File: config.mk
export PLATFORM = asap7
export DESIGN_NAME = mcp3202_spi_responder
export DESIGN_NICKNAME = d
export VERILOG_FILES = /design/src/rtl/mcp3202_pkg.sv /design/src/rtl/mcp3202_spi_responder_spi_pin_sync.sv /design/src/rtl/mcp3202_spi_responder.sv
export SDC_FILE = /design/constraint.sdc
export NUM_CORES = 1
export LEC_CHECK = 0
export BUFFER_PORTS_ARGS = -buffer_cell BUFx4_ASAP7_75t_R
export CAP_MARGIN = 20
export CORE_MARGIN = 1
export CORE_UTILIZATION = 45
export CORNER = BC
export CTS_BUF_LIST = BUFx4_ASAP7_75t_R
export DETAILED_ROUTE_END_ITERATION = 10
export GPL_ROUTABILITY_DRIVEN = 0
export PLACE_DENSITY_LB_ADDON = 0.05
export SYNTH_ARGS = -nofsm -noshare
export SYNTH_HDL_FRONTEND = slang
export SYNTH_SLANG_ARGS = --single-unit
File: constraint.sdc
# times in ps, capacitances in fF
create_clock -name clk -period 315 [get_ports clk]
set_clock_uncertainty 5 [all_clocks]
set_input_delay 63 -clock clk [delete_from_list [all_inputs] [get_ports clk]]
set_output_delay 63 -clock clk [all_outputs]
set_load 0.5 [all_outputs]
File: src/rtl/mcp3202_pkg.sv
// Shared types, protocol constants and result-selection helpers for the
// MCP3202 responder.
package mcp3202_pkg;

    localparam int CMD_BITS = 3;
    localparam int DATA_W   = 12;

    localparam logic [DATA_W-1:0] DIFF_SAT_ZERO = '0;

    typedef enum logic [2:0] {
        ST_IDLE       = 3'd0,
        ST_WAIT_START = 3'd1,
        ST_CMD        = 3'd2,
        ST_NULL       = 3'd3,
        ST_DATA       = 3'd4,
        ST_TRAIL      = 3'd5
    } mcp_state_e;

    // Pseudo-differential reading: a negative difference clamps to zero,
    // which is what the real converter reports for IN+ below IN-.
    function automatic logic [DATA_W-1:0] sat_diff(
        input logic [DATA_W-1:0] pos,
        input logic [DATA_W-1:0] neg
    );
        return (pos > neg) ? (pos - neg) : DIFF_SAT_ZERO;
    endfunction

    function automatic logic [DATA_W-1:0] select_sample(
        input logic              sgl,
        input logic              odd,
        input logic [DATA_W-1:0] ch0,
        input logic [DATA_W-1:0] ch1
    );
        if (sgl) begin
            return odd ? ch1 : ch0;
        end
        return odd ? sat_diff(ch1, ch0) : sat_diff(ch0, ch1);
    endfunction

endpackage

File: src/rtl/mcp3202_spi_responder_spi_pin_sync.sv
// Multi-flop synchronizer for one SPI pin with rise/fall strobes derived from
// the synchronized level; the reset level matches the pin's idle state.
module spi_pin_sync #(
    parameter int   STAGES    = 2,
    parameter logic RESET_VAL = 1'b0
) (
    input  logic clk,
    input  logic rst_n,
    input  logic pin_i,
    output logic level_o,
    output logic rise_o,
    output logic fall_o
);

    logic [STAGES-1:0] sync_q;
    logic              prev_q;

    always_ff @(posedge clk or negedge rst_n) begin
        if (!rst_n) begin
            sync_q <= {STAGES{RESET_VAL}};
            prev_q <= RESET_VAL;
        end else begin
            sync_q <= {sync_q[STAGES-2:0], pin_i};
            prev_q <= sync_q[STAGES-1];
        end
    end

    assign level_o = sync_q[STAGES-1];
    assign rise_o  = sync_q[STAGES-1] & ~prev_q;
    assign fall_o  = ~sync_q[STAGES-1] & prev_q;

endmodule

File: src/rtl/mcp3202_spi_responder.sv
// MCP3202 emulation: oversampled mode-0 SPI slave that decodes the command
// frame and returns a snapshotted 12-bit reading from the fabric channels.
module mcp3202_spi_responder #(
    parameter int DATA_W      = 12,
    parameter int SYNC_STAGES = 2
) (
    input  logic              clk,
    input  logic              rst_n,
    input  logic              spi_sck,
    input  logic              spi_cs_n,
    input  logic              spi_mosi,
    output logic              spi_miso,
    output logic              spi_miso_oe,
    input  logic [DATA_W-1:0] ch0_value,
    input  logic [DATA_W-1:0] ch1_value,
    output logic              done,
    output logic              done_chan,
    output logic              done_sgl,
    output logic [DATA_W-1:0] done_value,
    output logic              abort,
    output logic [15:0]       frame_count,
    output logic [2:0]        dbg_state
);

    import mcp3202_pkg::*;

    localparam logic [1:0] LAST_CMD = 2'(CMD_BITS - 1);
    localparam logic [3:0] MSB_IDX  = 4'(DATA_W - 1);
    localparam logic [3:0] TAIL_END = 4'(DATA_W);

    logic sck_lvl, sck_rise, sck_fall;
    logic cs_lvl, cs_rise, cs_fall;
    logic mosi_lvl, mosi_rise, mosi_fall;
    logic unused_sync;

    spi_pin_sync #(.STAGES(SYNC_STAGES), .RESET_VAL(1'b0)) u_sync_sck (
        .clk     (clk),
        .rst_n   (rst_n),
        .pin_i   (spi_sck),
        .level_o (sck_lvl),
        .rise_o  (sck_rise),
        .fall_o  (sck_fall)
    );

    spi_pin_sync #(.STAGES(SYNC_STAGES), .RESET_VAL(1'b1)) u_sync_cs (
        .clk     (clk),
        .rst_n   (rst_n),
        .pin_i   (spi_cs_n),
        .level_o (cs_lvl),
        .rise_o  (cs_rise),
        .fall_o  (cs_fall)
    );

    spi_pin_sync #(.STAGES(SYNC_STAGES), .RESET_VAL(1'b0)) u_sync_mosi (
        .clk     (clk),
        .rst_n   (rst_n),
        .pin_i   (spi_mosi),
        .level_o (mosi_lvl),
        .rise_o  (mosi_rise),
        .fall_o  (mosi_fall)
    );

    assign unused_sync = &{1'b0, sck_lvl, cs_lvl, mosi_rise, mosi_fall};

    mcp_state_e        state_q;
    logic [1:0]        cmd_idx_q;
    logic [3:0]        bit_idx_q;
    logic              b0_sent_q;
    logic              sgl_q;
    logic              odd_q;
    logic              msbf_q;
    logic [DATA_W-1:0] hold_q;
    logic              miso_q;
    logic              oe_q;
    logic              done_q;
    logic              abort_q;
    logic              done_chan_q;
    logic              done_sgl_q;
    logic [DATA_W-1:0] done_value_q;
    logic [15:0]       frame_count_q;
    logic [15:0]       frame_count_d;

    assign frame_count_d = frame_count_q + 16'd1;

    always_ff @(posedge clk or negedge rst_n) begin
        if (!rst_n) begin
            state_q       <= ST_IDLE;
            cmd_idx_q     <= '0;
            bit_idx_q     <= '0;
            b0_sent_q     <= 1'b0;
            sgl_q         <= 1'b0;
            odd_q         <= 1'b0;
            msbf_q        <= 1'b0;
            hold_q        <= '0;
            miso_q        <= 1'b0;
            oe_q          <= 1'b0;
            done_q        <= 1'b0;
            abort_q       <= 1'b0;
            done_chan_q   <= 1'b0;
            done_sgl_q    <= 1'b0;
            done_value_q  <= '0;
            frame_count_q <= '0;
        end else begin
            done_q  <= 1'b0;
            abort_q <= 1'b0;
            // CS release wins over any SCK edge seen in the same cycle.
            if (state_q != ST_IDLE && cs_rise) begin
                state_q <= ST_IDLE;
                oe_q    <= 1'b0;
                miso_q  <= 1'b0;
                abort_q <= (state_q != ST_TRAIL);
            end else begin
                case (state_q)
                    ST_IDLE: begin
                        if (cs_fall) begin
                            state_q <= ST_WAIT_START;
                            oe_q    <= 1'b1;
                            miso_q  <= 1'b0;
                        end
                    end
                    ST_WAIT_START: begin
                        if (sck_rise && mosi_lvl) begin
                            state_q   <= ST_CMD;
                            cmd_idx_q <= '0;
                        end
                    end
                    ST_CMD: begin
                        if (sck_rise) begin
                            cmd_idx_q <= cmd_idx_q + 2'd1;
                            if (cmd_idx_q == 2'd0) begin
                                sgl_q <= mosi_lvl;
                            end else if (cmd_idx_q != LAST_CMD) begin
                                odd_q  <= mosi_lvl;
                                hold_q <= select_sample(sgl_q, mosi_lvl, ch0_value, ch1_value);
                            end else begin
                                msbf_q  <= mosi_lvl;
                                state_q <= ST_NULL;
                            end
                        end
                    end
                    ST_NULL: begin
                        if (sck_fall) begin
                            miso_q    <= 1'b0;
                            state_q   <= ST_DATA;
                            bit_idx_q <= MSB_IDX;
                            b0_sent_q <= 1'b0;
                        end
                    end
                    ST_DATA: begin
                        if (sck_fall && !b0_sent_q) begin
                            miso_q <= hold_q[bit_idx_q];
                            if (bit_idx_q == 4'd0) begin
                                b0_sent_q <= 1'b1;
                            end else begin
                                bit_idx_q <= bit_idx_q - 4'd1;
                            end
                        end else if (sck_rise && b0_sent_q) begin
                            done_q        <= 1'b1;
                            done_chan_q   <= odd_q;
                            done_sgl_q    <= sgl_q;
                            done_value_q  <= hold_q;
                            frame_count_q <= frame_count_d;
                            state_q       <= ST_TRAIL;
                            bit_idx_q     <= 4'd1;
                        end
                    end
                    ST_TRAIL: begin
                        // LSB-first replay reuses B0 already sent, so it starts at B1.
                        if (sck_fall) begin
                            if (!msbf_q && bit_idx_q < TAIL_END) begin
                                miso_q    <= hold_q[bit_idx_q];
                                bit_idx_q <= bit_idx_q + 4'd1;
                            end else begin
                                miso_q <= 1'b0;
                            end
                        end
                    end
                    default: begin
                        state_q <= ST_IDLE;
                        oe_q    <= 1'b0;
                        miso_q  <= 1'b0;
                    end
                endcase
            end
        end
    end

    assign spi_miso    = miso_q;
    assign spi_miso_oe = oe_q;
    assign done        = done_q;
    assign done_chan   = done_chan_q;
    assign done_sgl    = done_sgl_q;
    assign done_value  = done_value_q;
    assign abort       = abort_q;
    assign frame_count = frame_count_q;
    assign dbg_state   = state_q;

endmodule

==> results of run 1 <==
cell families after synthesis:
group / Yosys count
AOI/OAI and AO/OA: 174
and+or+nand+nor: 149
buffers and inverters: 114
DFF: 67
xor gates and xnor gates: 31
adders and majority gates: 15
other: 1
routing by layer:
metal,up-vias,global-route usage [%]
M4,57,1.54
M5,0,2.96
M1,2089,-
M6,0,0
M3,182,17.8
M2,2963,17.9
M7,-,0
power breakdown:
part / switching (mW) / total [mW] / internal [mW]
sequential: 0.0527 / 0.361 / 0.308
combinational: 0.301 / 0.622 / 0.321
clock: 0.118 / 0.208 / 0.0903
worst max-delay path, stage by stage (launching register included):
cell and delay (ps):
DFFASRHQNx1 66, AND3x2 30, OR3x1 16, AND3x1 25, NAND2x1 12, OR4x1 41, NOR2x1 39, OA21x2 23
AO32x1 17
registers in the layout, summed over array words and instances, names as in the netlist, 2 cells and up:
name	cells
cmd_idx_q	2
frame_count	16
u_sync_mosi.sync_q	2
bit_idx_q	4
done_value	12
dbg_state	3
u_sync_cs.sync_q	2
u_sync_sck.sync_q	2
hold_q	12
how the worst min path moves through the flow:
| stage | from | end | cells after the start |
|---|---|---|---|
| after floorplan | u_sync_cs.sync_q[0]$_DFF_PN1_ | u_sync_cs.sync_q[1]$_DFF_PN1_ | 1 |
| after global placement | u_sync_cs.sync_q[0]$_DFF_PN1_ | u_sync_cs.sync_q[1]$_DFF_PN1_ | 1 |
| after detailed placement | u_sync_sck.sync_q[0]$_DFF_PN0_ | u_sync_sck.sync_q[1]$_DFF_PN0_ | 1 |
| after CTS | spi_sck | u_sync_sck.sync_q[0]$_DFF_PN0_ | 1 |
| after global routing | spi_sck | u_sync_sck.sync_q[0]$_DFF_PN0_ | 1 |
| final | spi_sck | u_sync_sck.sync_q[0]$_DFF_PN0_ | 1 |
area by class of cell:
cell class / count / area, um2 / share of cell area (%)
Timing Repair Buffer: 84 / 8.35 / 9.88
Clock inverter: 5 / 0.365 / 0.431
Tie cell: 67 / 2.93 / 3.47
Multi-Input combinational cell: 369 / 39.6 / 46.9
Clock buffer: 11 / 1.12 / 1.33
Sequential cell: 67 / 25.4 / 30.0
Tap cell: 92 / 2.68 / 3.17
Inverter: 91 / 4.05 / 4.79
stage by stage:
step | setup WS [ps] | hold WS (ps) | util [%] | total power, mW
finish | 23.9 | 12.8 | 54.3 | 1.19
global route | 15.6 | 10.7 | 54.3 | 1.24
CTS | 24.3 | 12.5 | 54.3 | 1.19
detailed placement | -2.77 | 26.1 | 53.4 | 0.988
global placement | 1.60 | 26.1 | 53.4 | 0.984
floorplan | 7.93 | 25.8 | - | 0.882
cell usage after synthesis, types with 2 or more instances:
master | instances | area [um2]
INVx1 | 89 | 3.89
DFFASRHQNx1 | 67 | 25.4
AO21x1 | 56 | 4.90
OA21x2 | 44 | 4.49
AND2x2 | 35 | 3.06
NAND2x1 | 29 | 2.54
OR3x1 | 24 | 2.10
BUFx2 | 20 | 1.46
XNOR2x2 | 20 | 3.21
OA211x2 | 19 | 2.22
AO221x1 | 18 | 2.62
OR2x2 | 18 | 1.57
MAJx2 | 13 | 1.71
NOR2x1 | 13 | 1.14
OAI21x1 | 13 | 1.52
AND3x1 | 11 | 0.962
XOR2x2 | 10 | 1.60
OR4x1 | 9 | 0.919
AO32x1 | 6 | 0.700
AOI21x1 | 6 | 0.700
AND4x1 | 5 | 0.510
AO22x1 | 3 | 0.394
AOI221x1 | 2 | 0.408
FAx1 | 2 | 0.408
NOR3x1 | 2 | 0.321
OA22x2 | 2 | 0.292
layout by cell type (no fill, tap or decap), types with 5 or more instances in the layout:
cell and instances:
XNOR2x2 20, AO221x1 18, OR3x1 24, OAI21x1 13, BUFx3 18, OR2x2 18
AND4x1 5, INVx1 89, OA211x2 19, AOI21x1 6, OR4x1 9, MAJx2 13
AND3x1 11, TIEHIx1 67, NAND2x1 29, AO32x1 6, NOR2x1 13, XOR2x2 10
DFFASRHQNx1 67, OA21x2 44, AND2x2 35, BUFx4 76, AO21x1 56
==> results.sh, run 1 <==
export IMPL_layout_min_cycle_time_ps=291
export IMPL_n_antenna_cell=0
export IMPL_syn_area_um2=70.9
export IMPL_cts_setup_buffers=0
export IMPL_areaGrowthSynthToFinish_pct=19.2
export IMPL_synth_async_reset_ratio_pct=100
export IMPL_synth_xor_area_share_pct=7.03
export IMPL_grt_pass1_wl_um=2320
export IMPL_port_buffers=65
export IMPL_drv_cap=0
export IMPL_slew_headroom_pct=48.9
export IMPL_fillers=869
export IMPL_clk_pin_slew_ps=17
export IMPL_yosysWarnings=1
export IMPL_drt_total_wl_um=1410
export IMPL_fp_dieW_um=14.6
export IMPL_ys_seq_area_share_pct=35.8
export IMPL_synthFlopType="DFFASRHQNx1"
export IMPL_nNetsFinal=720
export IMPL_ir_drop_uv=4730
export IMPL_post_dp_hpwl_um=1110
export IMPL_cts_htree_levels=3
export IMPL_rows=46
export IMPL_drc=0
export IMPL_postLayoutCellArea_um2=84.5
export IMPL_grt_usage_pct=8.30
export IMPL_synth_comb_area_leader="compound AO/OA/AOI/OAI gates"
export IMPL_m2_length_um=550
export IMPL_io_pins=66
export IMPL_place_inst=770
export IMPL_vias_per_cell=6.73
export IMPL_setup_violations=0
export IMPL_numCtsBuffers=9
export IMPL_core_um2=156
export IMPL_place_area_um2=83.0
export IMPL_cts_tree="built"
export IMPL_r2r_setup_slack_ps=24
export IMPL_clock_sinks=67
export IMPL_grt_max_degree=68
export IMPL_cp_max_fo=14
export IMPL_r2r_start="dbg_state[0]$_DFFE_PN0P_"
export IMPL_synth_simple_area_share_pct=19.0
export IMPL_synth_compound_area_share_pct=26.9
export IMPL_start_kind="flip-flop"
export IMPL_fmax_ghz=3.44
export IMPL_yosys_area_share_adder_pct=2.98
export IMPL_min_period_over_period_pct=92.4
export IMPL_slew_violations=0
export IMPL_arrival_ps=320
export IMPL_finalHoldViolations=0
export IMPL_postSynthCellCount=551
export IMPL_grt_pass1_vias=4987
export IMPL_drive_gt1_share_pct=38.8
export IMPL_power_density_nw_per_um2=14100
export IMPL_crit_end="hold_q[5]$_DFFE_PN0P_"
export IMPL_ctsHoldBuffers=0
export IMPL_drt_iter0_markers=117
export IMPL_overflow=0
export IMPL_ys_types=41
export IMPL_crit_path_end_kind="flip-flop"
export IMPL_r2r_worst_path_cells=8
export IMPL_dieArea_um2=212
export IMPL_critPathLaunch="dbg_state[0]$_DFFE_PN0P_"
export IMPL_p_leak_nw=48.2
export IMPL_status="completed"
export IMPL_wl_per_cell_um=1.79
export IMPL_finalSetupTns_ps=0
export IMPL_insertion_delay_ps=47
export IMPL_max_slew_worst_pin_slew_ps=163
export IMPL_stdcell_count=786
export IMPL_postSynthAreaPerCell_um2=0.129
export IMPL_routed_via_count=5291
export IMPL_postRouteAntennaNets=0
export IMPL_wl_m4_um=72
export IMPL_dr_pass1_iters=4
export IMPL_timing_rr_end="hold_q[5]$_DFFE_PN0P_"
export IMPL_clockBufferDepth=2
export IMPL_ctsResizeCount=0
export IMPL_rsz0062_at_grt="false"
export IMPL_wl_m3_um=738
export IMPL_start_util_pct=45.6
export IMPL_top_layer="M5"
export IMPL_cp_required_ps=344
export IMPL_ys_seq_elements=67
export IMPL_critical_path_class="reg2reg"
export IMPL_die_y_um=14.6
export IMPL_clock_root_buffer="BUFx4"
export IMPL_hp_class="in2reg"
No activity file was read; power rests on OpenSTA's default activity.
==> run 2, diff against run 1 <==
--- a/config.mk
+++ b/config.mk
@@ -13,6 +13,8 @@
 export CTS_BUF_LIST = BUFx4_ASAP7_75t_R
 export DETAILED_ROUTE_END_ITERATION = 10
 export GPL_ROUTABILITY_DRIVEN = 0
+export GPL_TIMING_DRIVEN = 0
+export HOLD_SLACK_MARGIN = 10.0
 export PLACE_DENSITY_LB_ADDON = 0.05
 export SYNTH_ARGS = -nofsm -noshare
 export SYNTH_HDL_FRONTEND = slang
==> run 2 against run 1 <==
Compared with the run above:
- design area fell by 0.26%
- fmax decreased by 3.5%
- sequential share of layout area grew 0.078 points
- critical endpoint is now hold_q[10]$_DFFE_PN0P_
- first-iteration DRC count decreased by 1.7%
- power barely moved
- combinational power up 3%
- worst hold slack better by 1.4 ps
- clock-buffer cell count stayed put
- critical path depth is 4 higher
- via count grew 0.55%
==> results.sh, run 2 (same netlist as run 1, synthesis figures left out) <==
export IMPL_status="completed"
export IMPL_slew_violations=0
export IMPL_final_common_cell="INVx1"
export IMPL_setup_violations=0
export IMPL_postLayoutCellArea_um2=84.3
export IMPL_cts_htree_levels=3
export IMPL_seq_area_um2=25.4
export IMPL_clk_pin_slew_ps=16
export IMPL_mostFrequentLayoutCells="89 x INVx1, 73 x BUFx4, 67 x DFFASRHQNx1, 67 x TIEHIx1, 56 x AO21x1"
export IMPL_fin_util_pct=54.2
export IMPL_finalSetupTns_ps=0
export IMPL_p_leak_nw=47.8
export IMPL_fp_dieW_um=14.6
export IMPL_cp_max_fo=10
export IMPL_grt_pass1_vias=4889
export IMPL_cts_tree="built"
export IMPL_arrival_ps=328
export IMPL_io_pins=66
export IMPL_ir_drop_uv=3670
export IMPL_vias_per_cell=6.76
export IMPL_routed_via_count=5320
export IMPL_cp_required_ps=341
export IMPL_finalHoldViolations=0
export IMPL_drt_total_wl_um=1420
export IMPL_insertion_delay_ps=47
export IMPL_multi_input_area_um2=39.6
export IMPL_fillers=875
export IMPL_die_y_um=14.6
export IMPL_rows=46
export IMPL_post_dp_hpwl_um=1130
export IMPL_critical_path_class="in2reg"
export IMPL_hp_class="in2reg"
export IMPL_slew_headroom_pct=58.4
export IMPL_place_area_um2=82.8
export IMPL_postRouteAntennaNets=0
export IMPL_dp_slack_ps=-31.5
export IMPL_drt_iter0_markers=115
export IMPL_clock_sinks=67
export IMPL_drc=0
export IMPL_cts_setup_buffers=0
export IMPL_drive_gt1_share_pct=38.8
export IMPL_clock_root_buffer="BUFx4"
export IMPL_start_util_pct=45.6
export IMPL_grt_usage_pct=8.26
export IMPL_areaGrowthSynthToFinish_pct=18.9
export IMPL_ctsHoldBuffers=0
export IMPL_ctsResizeCount=0
export IMPL_overflow=0
export IMPL_start_kind="primary input"
export IMPL_min_period_over_period_pct=95.8
export IMPL_port_buffers=62
export IMPL_setup_ws_ps=13.3
export IMPL_power_density_nw_per_um2=14100
export IMPL_wl_per_cell_um=1.81
export IMPL_crit_path_end_kind="flip-flop"
export IMPL_largest_reg_flops=16
export IMPL_dr_pass1_iters=4
export IMPL_grt_max_degree=68
export IMPL_drv_cap=0
export IMPL_clockBufferDepth=2
export IMPL_fmax_ghz=3.31
export IMPL_core_um2=156
export IMPL_numCtsBuffers=9
export IMPL_grt_pass1_wl_um=2290
export IMPL_dieArea_um2=212
export IMPL_layout_min_cycle_time_ps=302
export IMPL_n_antenna_cell=0
export IMPL_rsz0062_at_grt="false"
export IMPL_max_slew_worst_pin_slew_ps=133
export IMPL_nNetsFinal=721
-- run 2: changes by cell type in the layout (fill, tap and decap cells not counted), sizes merged --
cell	previous run	this run
BUF	95	96
-- run 2: stage by stage --
stage                     power, mW  hold slack [ps]  std cells
after floorplan               0.882             25.8        617
after global placement        0.988             26.2        771
after detailed placement      0.993             26.6        771
after CTS                      1.20             13.1        787
after global routing           1.24             11.3        787
final                          1.19             14.2        787
-- run 2: worst max-delay path, stage by stage --
cell and delay (ps):
BUFx4 15, INVx1 15, NOR2x1 17, FAx1 23, MAJx2 27, OA211x2 23
OR3x1 33, AOI21x1 22, BUFx2 28, AO221x1 26, AO21x1 15, OA211x2 19
-- run 2: final timing paths --
| kind | from | to | slack, ps | cells after the start |
|---|---|---|---|---|
| worst max-delay path | ch1_value[0] | hold_q[10]$_DFFE_PN0P_ | 13 | 12 |
| worst min-delay path | spi_sck | u_sync_sck.sync_q[0]$_DFF_PN0_ | 14 | 1 |
| worst max register to register | dbg_state[2]$_DFFE_PN0P_ | hold_q[3]$_DFFE_PN0P_ | 25 | 10 |
| worst min register to register | u_sync_cs.sync_q[0]$_DFF_PN1_ | u_sync_cs.sync_q[1]$_DFF_PN1_ | 25 | 1 |
| max in group asynchronous | rst_n | u_sync_cs.sync_q[0]$_DFF_PN1_ | 223 | 1 |
| min in group asynchronous | rst_n | dbg_state[2]$_DFFE_PN0P_ | 32 | 1 |
-- run 2: power breakdown --
group / total (mW) / internal (mW) / switching (mW)
Sequential: 0.348 / 0.308 / 0.0401
Combinational: 0.638 / 0.322 / 0.316
Clock: 0.206 / 0.0903 / 0.116
-- run 2: cell type report --
type,count,area share (%)
Tie cell,67,3.48
Buffer,23,2.14
Sequential cell,67,30.1
Inverter,91,4.81
Multi-Input combinational cell,369,47.0
Timing Repair Buffer,62,7.50
Tap cell,92,3.18
Clock inverter,5,0.432
Clock buffer,11,1.33
-- run 2: layer usage --
metal | global-route usage, % | vias to the layer above | wire [um] | part of all wire, %
M7 | 0 | - | 0 | 0
M6 | 0 | 0 | 0 | 0
M5 | 2.49 | 0 | 43 | 3.0
M4 | 1.86 | 56 | 94 | 6.6
M3 | 17.9 | 234 | 752 | 53
M2 | 17.7 | 2938 | 531 | 37
M1 | - | 2092 | - | -
